## config.mk

```make
export PLATFORM = ihp-sg13g2
export DESIGN_NAME = huffman_frame_ctrl
export DESIGN_NICKNAME = d
export VERILOG_FILES = /design/src/rtl/huffman_frame_ctrl.sv
export SDC_FILE = /design/constraint.sdc
export NUM_CORES = 1
export LEC_CHECK = 0
export CAP_MARGIN = 15
export CORE_MARGIN = 20
export CORE_UTILIZATION = 41
export DETAILED_ROUTE_END_ITERATION = 6
export DONT_BUFFER_PORTS = 1
export HOLD_SLACK_MARGIN = 0.02
export PLACE_DENSITY = 0.59
export SETUP_SLACK_MARGIN = 0.4
export SYNTH_ARGS = -nofsm -noshare
export SYNTH_HDL_FRONTEND = slang
export SYNTH_SLANG_ARGS = --single-unit
```

## constraint.sdc

```tcl
create_clock -name clk -period 3.3 [get_ports clk]
set_input_delay 0.165 -clock clk [delete_from_list [all_inputs] [get_ports clk]]
set_output_delay 0.165 -clock clk [all_outputs]
set_load 0.01 [all_outputs]
```

## src/rtl/huffman_frame_ctrl.sv

```systemverilog
// Frame sequencer for the huffman core: buffers one frame of gray symbols, pulses the core
// reset, bursts the frame gap-free, then collects count/code tables and reports done or error.
module huffman_frame_ctrl #(
    parameter int FRAME_LEN = 100,
    parameter int CRST_CYC  = 2,
    parameter int TIMEOUT   = 1023
) (
    input  logic        clk,
    input  logic        reset,
    input  logic        start,
    output logic        busy,
    output logic        done,
    output logic        err,
    output logic [1:0]  err_code,
    input  logic        in_valid,
    input  logic [7:0]  in_data,
    output logic        in_ready,
    output logic        core_rst,
    output logic        core_gray_valid,
    output logic [7:0]  core_gray_data,
    input  logic        core_cnt_valid,
    input  logic        core_code_valid,
    input  logic [47:0] core_cnt,
    input  logic [47:0] core_hc,
    input  logic [47:0] core_m,
    output logic [47:0] cnt_tbl,
    output logic [47:0] hc_tbl,
    output logic [47:0] m_tbl
);

    typedef enum logic [2:0] {
        S_IDLE, S_LOAD, S_CRST, S_BURST, S_WAIT_CODE, S_DONE, S_ERR
    } state_t;

    localparam logic [6:0]  LAST_IDX   = 7'(FRAME_LEN - 1);
    localparam logic [3:0]  CRST_LAST  = 4'(CRST_CYC - 1);
    localparam logic [15:0] TIMER_LAST = 16'(TIMEOUT - 1);

    state_t      state, state_nxt;
    logic [7:0]  frame_buf [FRAME_LEN];
    logic [6:0]  wr_ptr, rd_ptr, rd_ptr_inc;
    logic [3:0]  crst_cnt;
    logic [15:0] timer;
    logic        cnt_seen;
    logic        accept, sym_ok, code_ok, cnt_capture;

    assign accept      = in_valid && (state == S_LOAD);
    assign sym_ok      = (in_data >= 8'd1) && (in_data <= 8'd6);
    // A count arriving in the same cycle as the code still counts as "seen".
    assign code_ok     = core_code_valid && (cnt_seen || core_cnt_valid);
    assign cnt_capture = core_cnt_valid && ((state == S_BURST) || (state == S_WAIT_CODE));
    assign rd_ptr_inc  = rd_ptr + 7'd1;

    always_ff @(posedge clk) begin
        if (reset) state <= S_IDLE;
        else       state <= state_nxt;
    end

    always_comb begin
        state_nxt = state;
        busy      = (state != S_IDLE);
        done      = (state == S_DONE);
        err       = (state == S_ERR);
        in_ready  = (state == S_LOAD);
        core_rst  = (state == S_IDLE) || (state == S_CRST) || (state == S_ERR);
        case (state)
            S_IDLE:  if (start) state_nxt = S_LOAD;
            S_LOAD: begin
                if (accept) begin
                    if (!sym_ok)                 state_nxt = S_ERR;
                    else if (wr_ptr == LAST_IDX) state_nxt = S_CRST;
                end
            end
            S_CRST:  if (crst_cnt == CRST_LAST) state_nxt = S_BURST;
            S_BURST: if (rd_ptr == LAST_IDX)    state_nxt = S_WAIT_CODE;
            S_WAIT_CODE: begin
                if (core_code_valid)           state_nxt = code_ok ? S_DONE : S_ERR;
                else if (timer == TIMER_LAST)  state_nxt = S_ERR;
            end
            S_DONE:  state_nxt = S_IDLE;
            S_ERR:   state_nxt = S_IDLE;
            default: state_nxt = S_IDLE;
        endcase
    end

    // Symbol storage is never reset; every frame refills it from index 0.
    always_ff @(posedge clk) begin
        if (accept && sym_ok) frame_buf[wr_ptr] <= in_data;
    end

    always_ff @(posedge clk) begin
        if (reset) begin
            wr_ptr          <= '0;
            rd_ptr          <= '0;
            crst_cnt        <= '0;
            timer           <= '0;
            cnt_seen        <= 1'b0;
            err_code        <= 2'd0;
            core_gray_valid <= 1'b0;
            core_gray_data  <= 8'd0;
            cnt_tbl         <= '0;
            hc_tbl          <= '0;
            m_tbl           <= '0;
        end else begin
            if (cnt_capture) begin
                cnt_tbl  <= core_cnt;
                cnt_seen <= 1'b1;
            end
            case (state)
                S_IDLE: begin
                    if (start) begin
                        err_code <= 2'd0;
                        wr_ptr   <= '0;
                        cnt_seen <= 1'b0;
                    end
                end
                S_LOAD: begin
                    if (accept) begin
                        if (!sym_ok) begin
                            err_code <= 2'd1;
                        end else begin
                            wr_ptr <= wr_ptr + 7'd1;
                            if (wr_ptr == LAST_IDX) crst_cnt <= '0;
                        end
                    end
                end
                S_CRST: begin
                    crst_cnt <= crst_cnt + 4'd1;
                    // Preload the first symbol so the burst lines up with the BURST state.
                    if (crst_cnt == CRST_LAST) begin
                        rd_ptr          <= '0;
                        core_gray_valid <= 1'b1;
                        core_gray_data  <= frame_buf[0];
                    end
                end
                S_BURST: begin
                    if (rd_ptr == LAST_IDX) begin
                        core_gray_valid <= 1'b0;
                        core_gray_data  <= 8'd0;
                        timer           <= '0;
                    end else begin
                        rd_ptr         <= rd_ptr_inc;
                        core_gray_data <= frame_buf[rd_ptr_inc];
                    end
                end
                S_WAIT_CODE: begin
                    timer <= timer + 16'd1;
                    if (code_ok) begin
                        hc_tbl <= core_hc;
                        m_tbl  <= core_m;
                    end else if (core_code_valid) begin
                        err_code <= 2'd3;
                    end else if (timer == TIMER_LAST) begin
                        err_code <= 2'd2;
                    end
                end
                default: ;
            endcase
        end
    end

endmodule
```

* After elaboration in Yosys (flattened, before gate mapping)
Memories as Yosys holds them, arrays and structs flattened.
Cells that the tools add are included.
** Word-level totals
- Register bits after elaboration :: 193
- Bits in writable memories :: 800
- Input port bits :: 158
- Output and inout bits :: 160
- Word-level logic and storage cells :: 106
- Memories kept :: 1
** Cells by class
- Add/sub/neg operators :: 4
- Order comparisons :: 2
- Eq/ne operators :: 21
- Muxes and demuxes :: 41
- Reduce and logical (&&, ||, !) cells :: 25
** Memories
- frame_buf :: words 100, bits a word 8, rd ports 2, clocked after memory_dff 0, wr ports 1, line 40 : logic [7:0] frame_buf [FRAME_LEN];
** Operator list (number)
- 7-bit two-way mux :: 5
- 16-bit one-hot mux with 2 select lines :: 1
- 7-bit one-hot mux with 2 select lines :: 2
- 3-bit two-way mux :: 8
- 16-bit by 1-bit adder with 16-bit output, second input constant :: 1
- 16-bit by 10-bit == test with 1-bit output, second input constant :: 1
- 16-bit two-way mux :: 1
- 8-bit two-way mux :: 2
- 8-bit one-hot mux with 2 select lines :: 1
- 3-bit one-hot mux with 5 select lines :: 1
- 7-bit by 1-bit adder with 7-bit output, second input constant :: 2
- 7-bit == test, second input constant :: 2
- 2-bit two-way mux :: 7
- 4-bit two-way mux :: 3
- 6-bit AND reduction :: 2
- 2-bit by 1-bit inequality test with 1-bit output, second input constant :: 5
- 3-bit == test, second input constant :: 3
- 8-bit by 1-bit >= comparator with 1-bit output, second input constant :: 1
- 8-bit by 3-bit <= comparator with 1-bit output, second input constant :: 1
- 2-bit inequality test, second input constant :: 4
- 4-bit one-hot mux with 2 select lines :: 1
- 4-bit AND reduction :: 2
- 2-bit nonzero test :: 4
- 1-bit two-way mux :: 7
- 13 further kinds :: 26

* Logic depth before layout (Yosys ltp)
Gate-level depths: netlist of the first run.
- Word-level depth :: 6
- Gate-level depth with buffers :: 12
- Mapped depth without buffers :: 8

* Worst setup path before layout of the first run
No wires, ideal clock.
- Path kind :: input to register
- Start :: input in_data[5]
- End :: memory frame_buf[74][0]
- Setup time :: 0.122 ns
- Arrival :: 1.390 ns
- Required time :: 3.178 ns
- Path slack :: 1.788 ns
- Stages :: 10
- Buffers on the path :: 4
- Cells stage by stage :: or4_1 -> nor4_2 -> buf_4 -> nor2b_1 -> buf_4 -> and2_1 -> buf_4 -> nor2b_1 -> buf_2 -> mux2_1
** Between the ends
- Cells in the longest elaborated chain, start to end :: 5
- Elaborated cells on any way between the ends :: 6
- Classes of those cells :: order compare (2); mux (2); reduce/logical (2)
** Ends and longest elaborated chain
- start: declaration :: line 16 : input logic [7:0] in_data,
- 8-bit by 1-bit >= comparator with 1-bit output / 8-bit by 3-bit <= comparator with 1-bit output (equally long branches) :: line 48 : assign sym_ok = (in_data >= 8'd1) && (in_data <= 8'd6);
- 1-bit logical AND * :: line 48
- 1-bit logical AND * :: line 88 : if (accept && sym_ok) frame_buf[wr_ptr] <= in_data;
- 1-bit two-way mux * :: line 88
- 1-bit two-way mux (implied by the code) * :: line 88
- end: declaration :: line 40
Every way passes the cells marked *; elsewhere a longest branch is shown, timed or not.

* Worst setup path after layout of the first run
- Start :: register rd_ptr[0]
- End :: register core_gray_data[6]
** Between the ends
- Cells in the longest elaborated chain, start to end :: 4
- Elaborated cells on any way between the ends :: 5
- Classes of those cells :: add/sub (1); eq/ne (1); mux (2); memory (1)
** Ends and longest elaborated chain
- start: declaration :: line 41 : logic [6:0] wr_ptr, rd_ptr, rd_ptr_inc;
- start signal: assignment :: line 142 : rd_ptr <= rd_ptr_inc;
- 7-bit by 1-bit adder with 7-bit output :: line 52 : assign rd_ptr_inc = rd_ptr + 7'd1;
- memory 100 x 8 bit
- 8-bit two-way mux * :: line 137 : if (rd_ptr == LAST_IDX) begin
- 8-bit one-hot mux with 2 select lines * :: line 109 : case (state)
- end signal: assignment :: line 133 : core_gray_data <= frame_buf[0];
- end signal: assignment :: line 143 : core_gray_data <= frame_buf[rd_ptr_inc];
- end: declaration :: line 20 : output logic [7:0] core_gray_data,
Marked as above.
A chain may end at the register's enable or synchronous reset.

==> summary.txt, run 1 <==
STA
  • Final setup fails: 0
  • Share of the cycle needed by the critical path after routing: around 82%
  • Worst clock skew: between 0.01 and 0.015 ns
  • Final Max Slew Viols: 0
  • Max-slew headroom: between 50 and 60%
  • Actual transition at the worst max-transition pin: approximately 1.2 ns
  • Total negative slack for setup checks: 0 ns
  • Final-layout worst hold slack: -0.0564 ns
  • Hold Vio Cnt, Final: between 100 and 150
  • Post-route worst setup slack: between 0.5 and 0.6 ns
  • Final critical-path required period: roughly 2.7 ns
  • Fmax: 0.368 GHz
  • Setup repair after global routing missed its margin: false
  • Pins over their fanout limit: 2

Place
  • IO buf count: 0
  • Routability Congestion: just under 0.6
  • Placed cell area: approximately 86,000 µm²
  • Half-perimeter wire length after placement: between 100,000 and 150,000 µm
  • Setup slack after placement: slightly above 0.4 ns

Clock network
  • Clock root buffer master: sg13g2_buf_16
  • Clock transition at the registers of the reported paths: 0.03 ns
  • Buffer levels on the longest clock path: 4
  • Clock net sink count: 993
  • Clock buffer count from CTS: 174
  • CTS tree: done
  • Clock latency reported for the late side of the worst-skew pair: between 0.4 and 0.5 ns
  • H-Tree Depth: 5

Synthesis
  • Mean area per synthesized cell: roughly 21 µm²
  • Dominant cell type by area after synthesis: sg13g2_dfrbpq_1
  • Post-synthesis instance area: around 80,000 µm²
  • Flops & latches, synth: 993
  • Most used DFF post-synth: sg13g2_dfrbpq_1
  • Count of cell types in the netlist: 37
  • Gate count after technology mapping: a little under 4,000
  • Yosys top cell area share: 60.5%
  • Synthesis Warnings: 1
  • Seq/Total Area, Yosys: between 60% and 70%
  • Area contributors post-synth: sg13g2_dfrbpq_1 60%, sg13g2_mux2_1 10%, sg13g2_nand2_1 3.9%
  • Most instantiated library cell after synthesis: sg13g2_dfrbpq_1
  • Synth top cells by count: 993 x sg13g2_dfrbpq_1, 454 x sg13g2_mux2_1, 436 x sg13g2_nand2_1

Routing
  • Metal4 routed WL: between 5000 and 6000 µm
  • Uppermost metal layer occupied by signal nets: Metal5
  • Iteration count of the initial detailed-routing pass: 4
  • Violation count after the first detailed-routing iteration: ~1,800
  • Metal3 routed WL: 87,400 µm
  • Post-route DRC: 0
  • Ratio of routed vias to standard cells: 5.93
  • Length of routed wiring on Metal2: between 80,000 and 90,000 µm
  • Routed wire length: around 180,000 µm
  • Detail-routed net length per standard cell: about 34 µm
  • Count of vias placed by the detailed router: roughly 31,000
  • Remaining antenna violation count: 0

Global routing
  • Total routing usage reported by global routing: under 10%
  • First-pass GRT wire length: roughly 260,000 µm
  • Remaining global-route overflow: 0
  • Via count of the first global-routing pass: about 33,000
  • Maximum number of pins on one net before global-route repair: 143
  • Antenna violations before repair: 4

Critical path
  • Kind of capture point of the worst setup path: flop
  • Startpoint kind of the worst setup timing path: flop
  • Highest fanout seen on the critical path: 8
  • Endpoint required time on the critical path: 3.57 ns
  • Arrival @ worst endpoint: approximately 3 ns
  • Kind of critical path: reg -> reg

Pwr
  • Cell Pwr Density: 297 nW/µm²
  • Worst IR Drop VDD: between 9 and 10 mV
  • Standby leakage power: 6600 nW
  • Post-layout power: 29.5 mW

Die
  • Tap Cells: 0
  • Initial standard-cell utilization of the core: between 40 and 50%
  • Core area: 194,000 µm²
  • Vertical die dimension: 483 µm
  • Placement Rows: about 120
  • X dimension of the die: a little under 500 µm
  • Area of the die: around 230,000 µm²
  • Number of I/O pins: between 300 and 400

Finish
  • Count of antenna diodes in the layout: 0
  • Synthesis-to-layout area growth: 23.5%
  • Fraction of the core area covered by cells at the end of the flow: 51.2%
  • Layout Nets: between 5,000 and 6,000
  • Fill count: ~10,000
  • Cell area after layout: about 99,000 µm²
  • Fraction of final layout cells with drive strength greater than 1: roughly 3.8%

Run status
  • Violations in the final reports: hold timing, fanout limit
  • Status: finished, violations left

Hold path
  • Worst hold-check path type: in -> reg

Flow run
  • Max Cap Viol: 0
## stage by stage
| step | hold WS, ns | std cells |
|---|---|---|
| final | -0.0564 | 5282 |
| after global routing | 0.0351 | 5282 |
| after CTS | 0.0251 | 5254 |
| after detailed placement | 0.262 | 4768 |
| after global placement | 0.261 | 4768 |
| after floorplan | 0.251 | 4883 |
## worst paths after layout
path | slack, ns | depth (start not counted) | endpoint | startpoint
max reg2reg | 0.58 | 11 | core_gray_data[6] | rd_ptr[0]
min reg2reg | 0.27 | 1 | frame_buf[55][3] | frame_buf[55][3]
min | -0.06 | 1 | frame_buf[0][2] | in_data[2]
max | 0.58 | 11 | core_gray_data[6] | rd_ptr[0]
## what timing repair did
item                                    CTS  global route
endpoints found under the hold margin   265            17
endpoints found under the setup margin    0             2
setup buffers                             0             0
resized for setup                         0             2
hold buffers                            307             2
## metal layers
metal	GRT usage [%]	up-vias
Metal5	0.0575	-
Metal4	0.244	28
Metal3	17.0	717
Metal2	21.8	14600
Metal1	-	15900
## flip-flops by register name, summed over array words and instances, names as in the netlist
register and cells:
core_gray_data 8, hc_tbl 48, wr_ptr 7, core_gray_valid 1, cnt_tbl 48, m_tbl 48, err_code 2, state 3
frame_buf 800, rd_ptr 7, crst_cnt 4, timer 16, cnt_seen 1
## critical path: stages, from the launching register on
cell and delay [ns]:
sg13g2_dfrbpq_1 0.23, sg13g2_inv_1 0.32, sg13g2_buf_8 0.19, sg13g2_buf_1 0.17
sg13g2_buf_1 0.26, sg13g2_buf_1 0.22, sg13g2_buf_1 0.20, sg13g2_a221oi_1 0.13
sg13g2_a21o_1 0.17, sg13g2_a221oi_1 0.33, sg13g2_a21oi_1 0.22, sg13g2_nor3_1 0.14
## layout make-up
type | instances | area [µm²] | share of cell area (%)
repair buffers | 608 | 7240 | 7.29
inverters | 41 | 225 | 0.226
multi-input cells | 2468 | 27900 | 28.1
flip-flops and latches | 993 | 48600 | 49.0
tie cells | 993 | 7210 | 7.25
clock inverters | 1 | 5.44 | 0.00548
clock buffers | 178 | 8070 | 8.13
## cells in the final DEF (no fill, tap or decap)
cell / synthesis / layout
sg13g2_nor2b_1: 200 / 199
sg13g2_buf_2: 165 / 7
sg13g2_mux2_1: 454 / 454
sg13g2_nand2b_2: 1 / 1
sg13g2_nor2b_2: 1 / 2
sg13g2_and2_1: 348 / 347
sg13g2_nor3_1: 55 / 55
sg13g2_a221oi_1: 81 / 81
sg13g2_mux4_1: 48 / 48
sg13g2_xnor2_1: 12 / 12
sg13g2_o21ai_1: 110 / 110
sg13g2_and3_1: 3 / 3
sg13g2_nor2_1: 152 / 151
sg13g2_or3_1: 1 / 1
sg13g2_xor2_1: 13 / 13
sg13g2_a21o_1: 14 / 14
sg13g2_inv_2: 1 / 1
sg13g2_dfrbpq_1: 993 / 993
sg13g2_nand4_1: 5 / 5
sg13g2_buf_1: 159 / 291
sg13g2_nor4_1: 10 / 10
sg13g2_buf_16: 0 / 178
sg13g2_nand2_1: 436 / 436
sg13g2_a21oi_1: 259 / 259
sg13g2_dlygate4sd3_1: 0 / 309
sg13g2_nor4_2: 2 / 2
sg13g2_nand3_1: 30 / 30
sg13g2_nand3b_1: 8 / 8
sg13g2_or4_1: 5 / 5
sg13g2_and2_2: 0 / 1
sg13g2_a22oi_1: 170 / 170
sg13g2_and4_1: 1 / 1
sg13g2_inv_1: 40 / 41
sg13g2_nor3_2: 2 / 2
sg13g2_buf_8: 8 / 1
sg13g2_nand2b_1: 32 / 32
sg13g2_or2_1: 12 / 12
sg13g2_nor2_2: 3 / 4
sg13g2_tiehi: 1 / 993
## power by group
group,switching (mW),internal (mW),total [mW]
registers,0.120,16.5,16.6
clock network,3.80,7.85,11.7
logic,0.740,0.467,1.21
## logic make-up after synthesis
family	share of synthesized area, %
AOI/OAI and AO/OA	8.14
xor gates and xnor gates	0.451
buffers and inverters	4.82
DFF	60.5
muxes	12.5
other	0.00902
and+or+nand+nor	13.6
No activity file was read; power rests on OpenSTA's default activity.
==> run 2: changes to the inputs <==
--- a/config.mk
+++ b/config.mk
@@ -5,13 +5,14 @@
 export SDC_FILE = /design/constraint.sdc
 export NUM_CORES = 1
 export LEC_CHECK = 0
+export ABC_AREA = 1
 export CAP_MARGIN = 15
 export CORE_MARGIN = 20
 export CORE_UTILIZATION = 41
 export DETAILED_ROUTE_END_ITERATION = 6
 export DONT_BUFFER_PORTS = 1
 export HOLD_SLACK_MARGIN = 0.02
-export PLACE_DENSITY = 0.59
+export PLACE_DENSITY = 0.61
 export SETUP_SLACK_MARGIN = 0.4
 export SYNTH_ARGS = -nofsm -noshare
 export SYNTH_HDL_FRONTEND = slang
==> constraint.sdc (replaced) <==
create_clock -name clk -period 2.28 [get_ports clk]
set_input_delay 0.114 -clock clk [delete_from_list [all_inputs] [get_ports clk]]
set_output_delay 0.114 -clock clk [all_outputs]
set_load 0.01 [all_outputs]
==> run 2 against run 1 <==
The flow finishes with violations (fanout limit). Critical path depth rose by 1. Hold slack improved by 0.16 ns. Die area rose by 1.5%. Sequential cell count did not move. First-iteration DRC count fell by 1.1%. Via count rose by 14%. Count of clock-buffer cells in the layout did not move. Routed wire length rose by 1.8%. Clock power rose by 44%. Core utilization rose by 0.52 points. Area after synthesis rose by 1.6%. Critical path type unchanged. Largest cell class unchanged. Largest power group unchanged.
==> summary.txt, run 2 <==
Run status
  • Status: finished, violations left
  • Violations in the final reports: fanout limit

Critical path
  • Kind of critical path: reg -> reg
  • Arrival @ worst endpoint: 2.24 ns (-0.75 ns)
  • Cell family contributing the most delay on the critical path: simple AND/OR/NAND/NOR gates
  • Kind of capture point of the worst setup path: flop
  • Dominant cell type by count on the critical path: sg13g2_buf_2
  • Endpoint required time on the critical path: 2.57 ns (-1.00 ns)
  • Startpoint kind of the worst setup timing path: flop
  • Worst path cell trace: nand3_1 > buf_2 > nor2_2 > xor2_1 > buf_2 > buf_2 > buf_2 > nand3_1 > nand3_1 > a21oi_1 > nand2_1 > a21oi_1
  • RR Endpoint: core_gray_data[4]
  • Start of the worst register-to-register path: rd_ptr[1]
  • Setup slack, reg-to-reg: 0.33 ns (-0.25 ns)
  • Delay of the slowest cell on the worst path: 0.33 ns (about the same)
  • Number of cells on the worst reg-to-reg path: 12 (+1)
  • Highest fanout seen on the critical path: 8 (unchanged)
  • CP Buf/Inv Count: 4 (-2)
  • Slowest CP cell: sg13g2_nand3_1

Finish
  • Largest register by flop count: frame_buf
  • Most frequent cells in the layout: 993 x sg13g2_tiehi, 989 x sg13g2_dfrbpq_1, 974 x sg13g2_nand2_1
  • Layout Nets: 6,722 (+24%)
  • Synthesis-to-layout area growth: 24.8%
  • Flip-flop count of the largest register, all copies and words added: 800 (unchanged)
  • Final cell count without fillers: 6,567 (+24%)
  • Commonest non-fill, non-tap cell in the layout: sg13g2_tiehi
  • Count of antenna diodes in the layout: 0 (unchanged)
  • Fraction of final layout cells with drive strength greater than 1: 8.39% (+4.6 points)
  • Fill count: 10,900 (+6.0%)

Synthesis
  • Mean area per synthesized cell: 16.2 µm² (-22%)
  • Most used DFF post-synth: sg13g2_dfrbpq_1
  • Synth top cells by count: 993 x sg13g2_dfrbpq_1, 990 x sg13g2_nand2_1, 653 x sg13g2_nor2_1
  • Seq/Total Area, Yosys: 59.5% (-0.95 points)
  • Count of cell types in the netlist: 29 (-22%)
  • Yosys top cell area share: 59.5% (-0.95 points)
  • Dominant cell type by area after synthesis: sg13g2_dfrbpq_1
  • Post-synthesis instance area: 81,700 µm² (+1.6%)
  • Most instantiated library cell after synthesis: sg13g2_dfrbpq_1
  • Gate count after technology mapping: 5,039 (+30%)
  • Area contributors post-synth: sg13g2_dfrbpq_1 60%, sg13g2_nand2_1 8.8%, sg13g2_nor2_1 5.8%
  • Synthesis Warnings: 1 (unchanged)
  • Flops & latches, synth: 993 (unchanged)

Clock network
  • Buffer levels on the longest clock path: 4 (unchanged)
  • Clock net sink count: 993 (unchanged)
  • Clock latency reported for the late side of the worst-skew pair: 0.41 ns (about the same)
  • CTS tree: done
  • Clock buffer count from CTS: 174 (unchanged)
  • H-Tree Depth: 5 (unchanged)
  • Clock root buffer master: sg13g2_buf_16
  • Clock transition at the registers of the reported paths: 0.02 ns (about the same)

Die
  • Area of the die: 237,000 µm² (+1.5%)
  • Vertical die dimension: 487 µm (+0.73%)
  • Tap Cells: 0 (unchanged)
  • Core area: 197,000 µm² (+1.6%)
  • X dimension of the die: 487 µm (+0.73%)
  • Placement Rows: 117 (+0.86%)
  • Number of I/O pins: 318 (unchanged)
  • Initial standard-cell utilization of the core: 41.5% (about the same)

Routing
  • Routed wire length: 184,000 µm (+1.8%)
  • Post-route DRC: 0 (unchanged)
  • Ratio of routed vias to standard cells: 5.45 (-8.0%)
  • Iteration count of the initial detailed-routing pass: 5 (+1)
  • Count of vias placed by the detailed router: 35,800 (+14%)
  • Detail-routed net length per standard cell: 28.0 µm (-18%)
  • Remaining antenna violation count: 0 (unchanged)
  • Metal3 routed WL: 89,400 µm (+2.2%)
  • Violation count after the first detailed-routing iteration: 1,754 (-1.1%)
  • Length of routed wiring on Metal2: 88,300 µm (+1.3%)
  • Metal4 routed WL: 6070 µm (+8.1%)

STA
  • Fmax: 0.514 GHz (+40%)
  • Actual transition at the worst max-transition pin: 0.464 ns (-0.764 ns)
  • Hold Vio Cnt, Final: 0 (-100%)
  • Pins over their fanout limit: 1 (-1)
  • Final Max Slew Viols: 0 (unchanged)
  • Final setup fails: 0 (unchanged)
  • Setup repair after global routing missed its margin: true
  • Final critical-path required period: 1.95 ns (-0.774 ns)
  • Max-slew headroom: 81.5% (+30 points)
  • Share of the cycle needed by the critical path after routing: 85.3% (+2.9 points)
  • Worst clock skew: 0.0176 ns (+0.00588 ns)

Place
  • Half-perimeter wire length after placement: 138,000 µm (+10%)
  • Routability Congestion: 0.588 (-1.1%)
  • IO buf count: 0 (unchanged)
  • Placed Cells: 6,192 (+30%)

Pwr
  • Clock share of power: 38.6% (-0.9 points)
  • Internal Power: 36.2 mW (+46%)
  • Proportion of power drawn by flip-flops and latches: 56.0% (-0.4 points)
  • Net switching share of the total power: 17.1% (+1.3 points)
  • Cell Pwr Density: 428 nW/µm² (+44%)
  • Proportion of power drawn by combinational gates: 5.4% (+1.3 points)
  • Standby leakage power: 6590 nW (-0.17%)
  • Worst IR Drop VDD: 13.6 mV (+50%)
  • Post-layout power: 43.6 mW (+48%)
  • Switching power summed over all nets: 7.46 mW (+60%)

Global routing
  • Antenna violations before repair: 0 (-4)
  • Via count of the first global-routing pass: 36,300 (+11%)
  • Maximum number of pins on one net before global-route repair: 17 (-88%)
  • Remaining global-route overflow: 0 (unchanged)
  • Total routing usage reported by global routing: 9.77% (+0.092 points)
  • First-pass GRT wire length: 269,000 µm (+3.1%)

Flow run
  • Max Cap Viol: 0 (unchanged)

Hold path
  • Hold Startpoint: in_data[1]
  • Sink of the worst hold path: frame_buf[28][1]
  • Hold Path Cell Cnt: 3 (+2)
  • Worst hold-check path type: in -> reg
run 2: cell type report:
type	count	area, µm²	share of cell area (%)
sequential	993	48700	47.7
multi-input combinational	3337	27900	27.3
timing repair buffer	712	8170	8.01
clock buffer	178	8070	7.92
tie	993	7210	7.07
inverter	353	2020	1.98
clock inverter	1	5.44	0.00534
run 2: kinds of logic after synthesis:
family	after synthesis	share of synthesized area, %
AOI/OAI and AO/OA	841	9.48
xor gates and xnor gates	6	0.107
buffers and inverters	708	6.77
DFF	993	59.5
other	1	0.00888
and+or+nand+nor	2490	24.1
run 2: worst max path at each step:
stage | start | to | slack (ns) | cells after the start
after floorplan | state[2] | frame_buf[48][0] | 0.89 | 15
after global placement | rd_ptr[1] | core_gray_data[5] | -0.08 | 11
after detailed placement | rd_ptr[1] | core_gray_data[3] | -0.1 | 11
after CTS | state[2] | frame_buf[72][7] | 0.36 | 12
after global routing | rd_ptr[1] | core_gray_data[4] | 0.23 | 17
final | rd_ptr[1] | core_gray_data[4] | 0.33 | 12
run 2: timing repair:
action	CTS	global route
gates resized for setup	181	124
hold buffers	155	0
gates cloned	0	0
endpoints found under the hold margin	202	0
pin swaps	47	45
setup endpoints to repair	317	505
setup buffers	16	19
run 2: power by group through the flow:
stage          logic (mW)  clock network (mW)  registers [mW]
2_1_floorplan        1.30                   0            24.4
3_3_place_gp         1.86                   0            24.6
3_5_place_dp         1.87                   0            24.6
4_1_cts              2.23                16.9            24.4
5_1_grt              2.61                17.6            24.5
6_report             2.35                16.8            24.4
run 2: metal layers:
metal	up-vias	global-route usage [%]	share of wire, %
Metal5	-	0	0.049
Metal4	10	0.198	3.3
Metal3	737	17.2	49
Metal2	16200	22.1	48
Metal1	18900	-	-
run 2: worst reg2reg max path, stage delays in order, from the launching register on:
cell             delay [ns]
sg13g2_dfrbpq_2        0.25
sg13g2_nand3_1         0.14
sg13g2_buf_2           0.15
sg13g2_nor2_2          0.09
sg13g2_xor2_1          0.13
sg13g2_buf_2           0.13
sg13g2_buf_2           0.16
sg13g2_buf_2           0.15
sg13g2_nand3_1         0.33
sg13g2_nand3_1         0.12
sg13g2_a21oi_1         0.08
sg13g2_nand2_1         0.05
sg13g2_a21oi_1         0.06
run 2: stage by stage:
step / setup WS (ns) / setup TNS, ns / area, µm² / util, % / hold WS (ns)
after detailed placement: -0.0980 / -0.467 / 89700 / 45.5 / 0.188
after floorplan: 0.890 / 0 / 88900 / - / 0.251
after global placement: -0.0830 / -0.293 / 89700 / 45.5 / 0.187
after global routing: 0.227 / 0 / 102000 / 51.7 / 0.0450
final: 0.335 / 0 / 102000 / 51.7 / 0.104
after CTS: 0.362 / 0 / 101000 / 51.3 / 0.0243
==> run 3: changes to the inputs <==
--- a/config.mk
+++ b/config.mk
@@ -12,7 +12,7 @@
 export DETAILED_ROUTE_END_ITERATION = 6
 export DONT_BUFFER_PORTS = 1
 export HOLD_SLACK_MARGIN = 0.02
-export PLACE_DENSITY = 0.61
+export PLACE_DENSITY = 0.58
 export SETUP_SLACK_MARGIN = 0.4
 export SYNTH_ARGS = -nofsm -noshare
 export SYNTH_HDL_FRONTEND = slang
==> run 3 against run 2 <==
The flow still finishes with violations (fanout limit). Sequential power is essentially flat. Count of clock-buffer cells in the layout is the same. Clock skew shrank 0.0052 ns. Critical path depth grew 4. First-iteration DRC count grew 6.4%. Clock power is essentially flat. Final area grew 1.9%. Non-clock buffer count grew 111. Total power grew 0.57%. Maximum frequency grew 2.2%. Critical endpoint is now core_gray_data[3]. Largest cell class unchanged.
==> summary.txt, run 3 (synthesized netlist as in run 2, its figures left out) <==
STA
  • Worst clock skew: 0.0123 ns (-0.00523 ns)
  • Setup repair after global routing missed its margin: true
  • Final critical-path required period: 1.90 ns (-0.0410 ns)
  • Actual transition at the worst max-transition pin: 0.505 ns (+0.0412 ns)
  • Total negative slack for setup checks: 0 ns (unchanged)
  • Fmax: 0.525 GHz (+2.2%)
  • Pins over their fanout limit: 1 (unchanged)
  • Post-route worst setup slack: 0.376 ns (+0.0410 ns)
  • Final Max Slew Viols: 0 (unchanged)
  • Max-slew headroom: 79.9% (-1.6 points)
  • Share of the cycle needed by the critical path after routing: 83.5% (-1.8 points)
  • Final setup fails: 0 (unchanged)
  • Hold Vio Cnt, Final: 0 (unchanged)

Place
  • Setup slack after placement: 0.0178 ns (+0.116 ns)
  • Placed cell area: 90,600 µm² (+1.1%)
  • Half-perimeter wire length after placement: 144,000 µm (+4.7%)
  • Routability Congestion: 0.563 (-4.3%)
  • IO buf count: 0 (unchanged)
  • Placed Cells: 6,253 (+0.99%)

Pwr
  • Cell Pwr Density: 422 nW/µm² (-1.3%)
  • Switching power summed over all nets: 7.57 mW (+1.5%)
  • Proportion of power drawn by combinational gates: 5.7% (+0.3 points)
  • Net switching share of the total power: 17.2% (+0.15 points)
  • Clock share of power: 38.6% (about the same)
  • Worst IR Drop VDD: 10.3 mV (-24%)
  • Proportion of power drawn by flip-flops and latches: 55.7% (-0.3 points)
  • Post-layout power: 43.9 mW (+0.57%)
  • Internal Power: 36.3 mW (+0.39%)
  • Standby leakage power: 6480 nW (-1.6%)

Die
  • Number of I/O pins: 318 (unchanged)
  • Vertical die dimension: 487 µm (unchanged)
  • Area of the die: 237,000 µm² (unchanged)
  • Core area: 197,000 µm² (unchanged)
  • Tap Cells: 0 (unchanged)
  • Placement Rows: 117 (unchanged)
  • Initial standard-cell utilization of the core: 41.5% (unchanged)
  • X dimension of the die: 487 µm (unchanged)

Clock network
  • H-Tree Depth: 5 (unchanged)
  • CTS tree: done
  • Clock buffer count from CTS: 174 (unchanged)
  • Clock net sink count: 993 (unchanged)
  • Buffer levels on the longest clock path: 4 (unchanged)
  • Clock latency reported for the late side of the worst-skew pair: 0.41 ns (about the same)
  • Clock root buffer master: sg13g2_buf_16
  • Clock transition at the registers of the reported paths: 0.03 ns (about the same)

Routing
  • Length of routed wiring on Metal2: 92,300 µm (+4.4%)
  • Metal3 routed WL: 94,100 µm (+5.3%)
  • Iteration count of the initial detailed-routing pass: 5 (unchanged)
  • Remaining antenna violation count: 0 (unchanged)
  • Routed wire length: 191,000 µm (+4.0%)
  • Violation count after the first detailed-routing iteration: 1,866 (+6.4%)
  • Post-route DRC: 0 (unchanged)
  • Metal4 routed WL: 4770 µm (-21%)
  • Count of vias placed by the detailed router: 36,400 (+1.8%)
  • Ratio of routed vias to standard cells: 5.46 (about the same)
  • Detail-routed net length per standard cell: 28.6 µm (+2.3%)

Finish
  • Commonest non-fill, non-tap cell in the layout: sg13g2_tiehi
  • Layout Nets: 6,833 (+1.7%)
  • Count of antenna diodes in the layout: 0 (unchanged)
  • Final cell count without fillers: 6,678 (+1.7%)
  • Synthesis-to-layout area growth: 27.2%
  • Most frequent cells in the layout: 993 x sg13g2_tiehi, 989 x sg13g2_dfrbpq_1, 964 x sg13g2_nand2_1
  • Flip-flop count of the largest register, all copies and words added: 800 (unchanged)
  • Largest register by flop count: frame_buf
  • Cell area after layout: 104,000 µm² (+1.9%)
  • Fraction of final layout cells with drive strength greater than 1: 9.22% (+0.83 points)

Critical path
  • Kind of capture point of the worst setup path: flop
  • Endpoint required time on the critical path: 2.57 ns (about the same)
  • Highest fanout seen on the critical path: 8 (unchanged)
  • Worst path cell trace: buf_1 > nand2_2 > buf_1 > nand2_2 > nand2_2 > inv_8 > buf_8 > buf_2 > buf_1 > nand2_1 > nand3_1 > nand3_1 > nand3_1 > a21oi_2 > nand2_2 > a21oi_2
  • Startpoint kind of the worst setup timing path: flop
  • Dominant cell type by count on the critical path: sg13g2_nand2_2
  • Kind of critical path: reg -> reg
  • Slowest CP cell: sg13g2_nand3_1
  • Arrival @ worst endpoint: 2.19 ns (-0.05 ns)
  • Delay of the slowest cell on the worst path: 0.26 ns (-0.07 ns)

Run status
  • Violations in the final reports: fanout limit
  • Status: finished, violations left

Global routing
  • Remaining global-route overflow: 0 (unchanged)
  • Antenna violations before repair: 2 (+2)
  • Maximum number of pins on one net before global-route repair: 17 (unchanged)
  • Total routing usage reported by global routing: 10.2% (+0.38 points)
  • Via count of the first global-routing pass: 37,100 (+2.2%)
  • First-pass GRT wire length: 277,000 µm (+3.1%)

Hold path
  • Worst hold-check path type: in -> reg

Flow run
  • Max Cap Viol: 0 (unchanged)
-- run 3: cell count changes in the layout (fill, tap and decap cells not counted), sizes merged --
cell	delta
buf	+107
dlygate4sd3	+4
-- run 3: worst paths after layout --
check,slack (ns),start,cells past startpoint,endpoint
min reg2reg,0.27,frame_buf[11][7],2,frame_buf[11][7]
max reg2reg,0.38,rd_ptr[1],16,core_gray_data[3]
max,0.38,rd_ptr[1],16,core_gray_data[3]
min,0.11,in_data[1],3,frame_buf[84][1]
-- run 3: timing repair --
action,in CTS,in global routing
pin swaps,27,79
hold buffers,158,1
setup endpoints to repair,197,452
hold endpoints to repair,202,1
cloned,0,0
setup buffers,23,58
resized for setup,104,259
-- run 3: per-stage QoR --
step           hold WS, ns  util, %
6_report             0.111     52.7
5_1_grt             0.0523     52.7
4_1_cts             0.0211     51.7
3_5_place_dp         0.206     45.9
3_3_place_gp         0.207     45.9
2_1_floorplan        0.251        -
-- run 3: per-layer routing --
| layer | vias to the layer above | part of all wire, % | global-route usage [%] |
|---|---|---|---|
| Metal5 | - | 0.031 | 0 |
| Metal3 | 668 | 49 | 18.2 |
| Metal4 | 10 | 2.5 | 0.119 |
| Metal1 | 19100 | - | - |
| Metal2 | 16700 | 48 | 22.6 |
-- run 3: power groups by stage --
stage | sequential, mW | combinational (mW) | clock (mW)
after floorplan | 24.4 | 1.30 | 0
after global placement | 24.6 | 1.90 | 0
after detailed placement | 24.6 | 1.92 | 0
after CTS | 24.4 | 2.20 | 17.0
after global routing | 24.5 | 2.78 | 17.7
final | 24.4 | 2.52 | 16.9
-- run 3: area by class of cell --
type,count,area [µm²]
inverters,353,2040
flip-flops and latches,993,48700
clock buffers,178,8070
repair buffers,823,10100
multi-input cells,3337,27900
clock inverters,1,5.44
fillers,10900,93300
tie cells,993,7210
-- run 3: critical path: cells and delay by family, from the launching register on --
family	cells	cell delay, ns
buffers and inverters	6	0.59
flip-flops	1	0.23
AO/OA/AOI/OAI	2	0.13
AND/OR/NAND/NOR	8	0.82
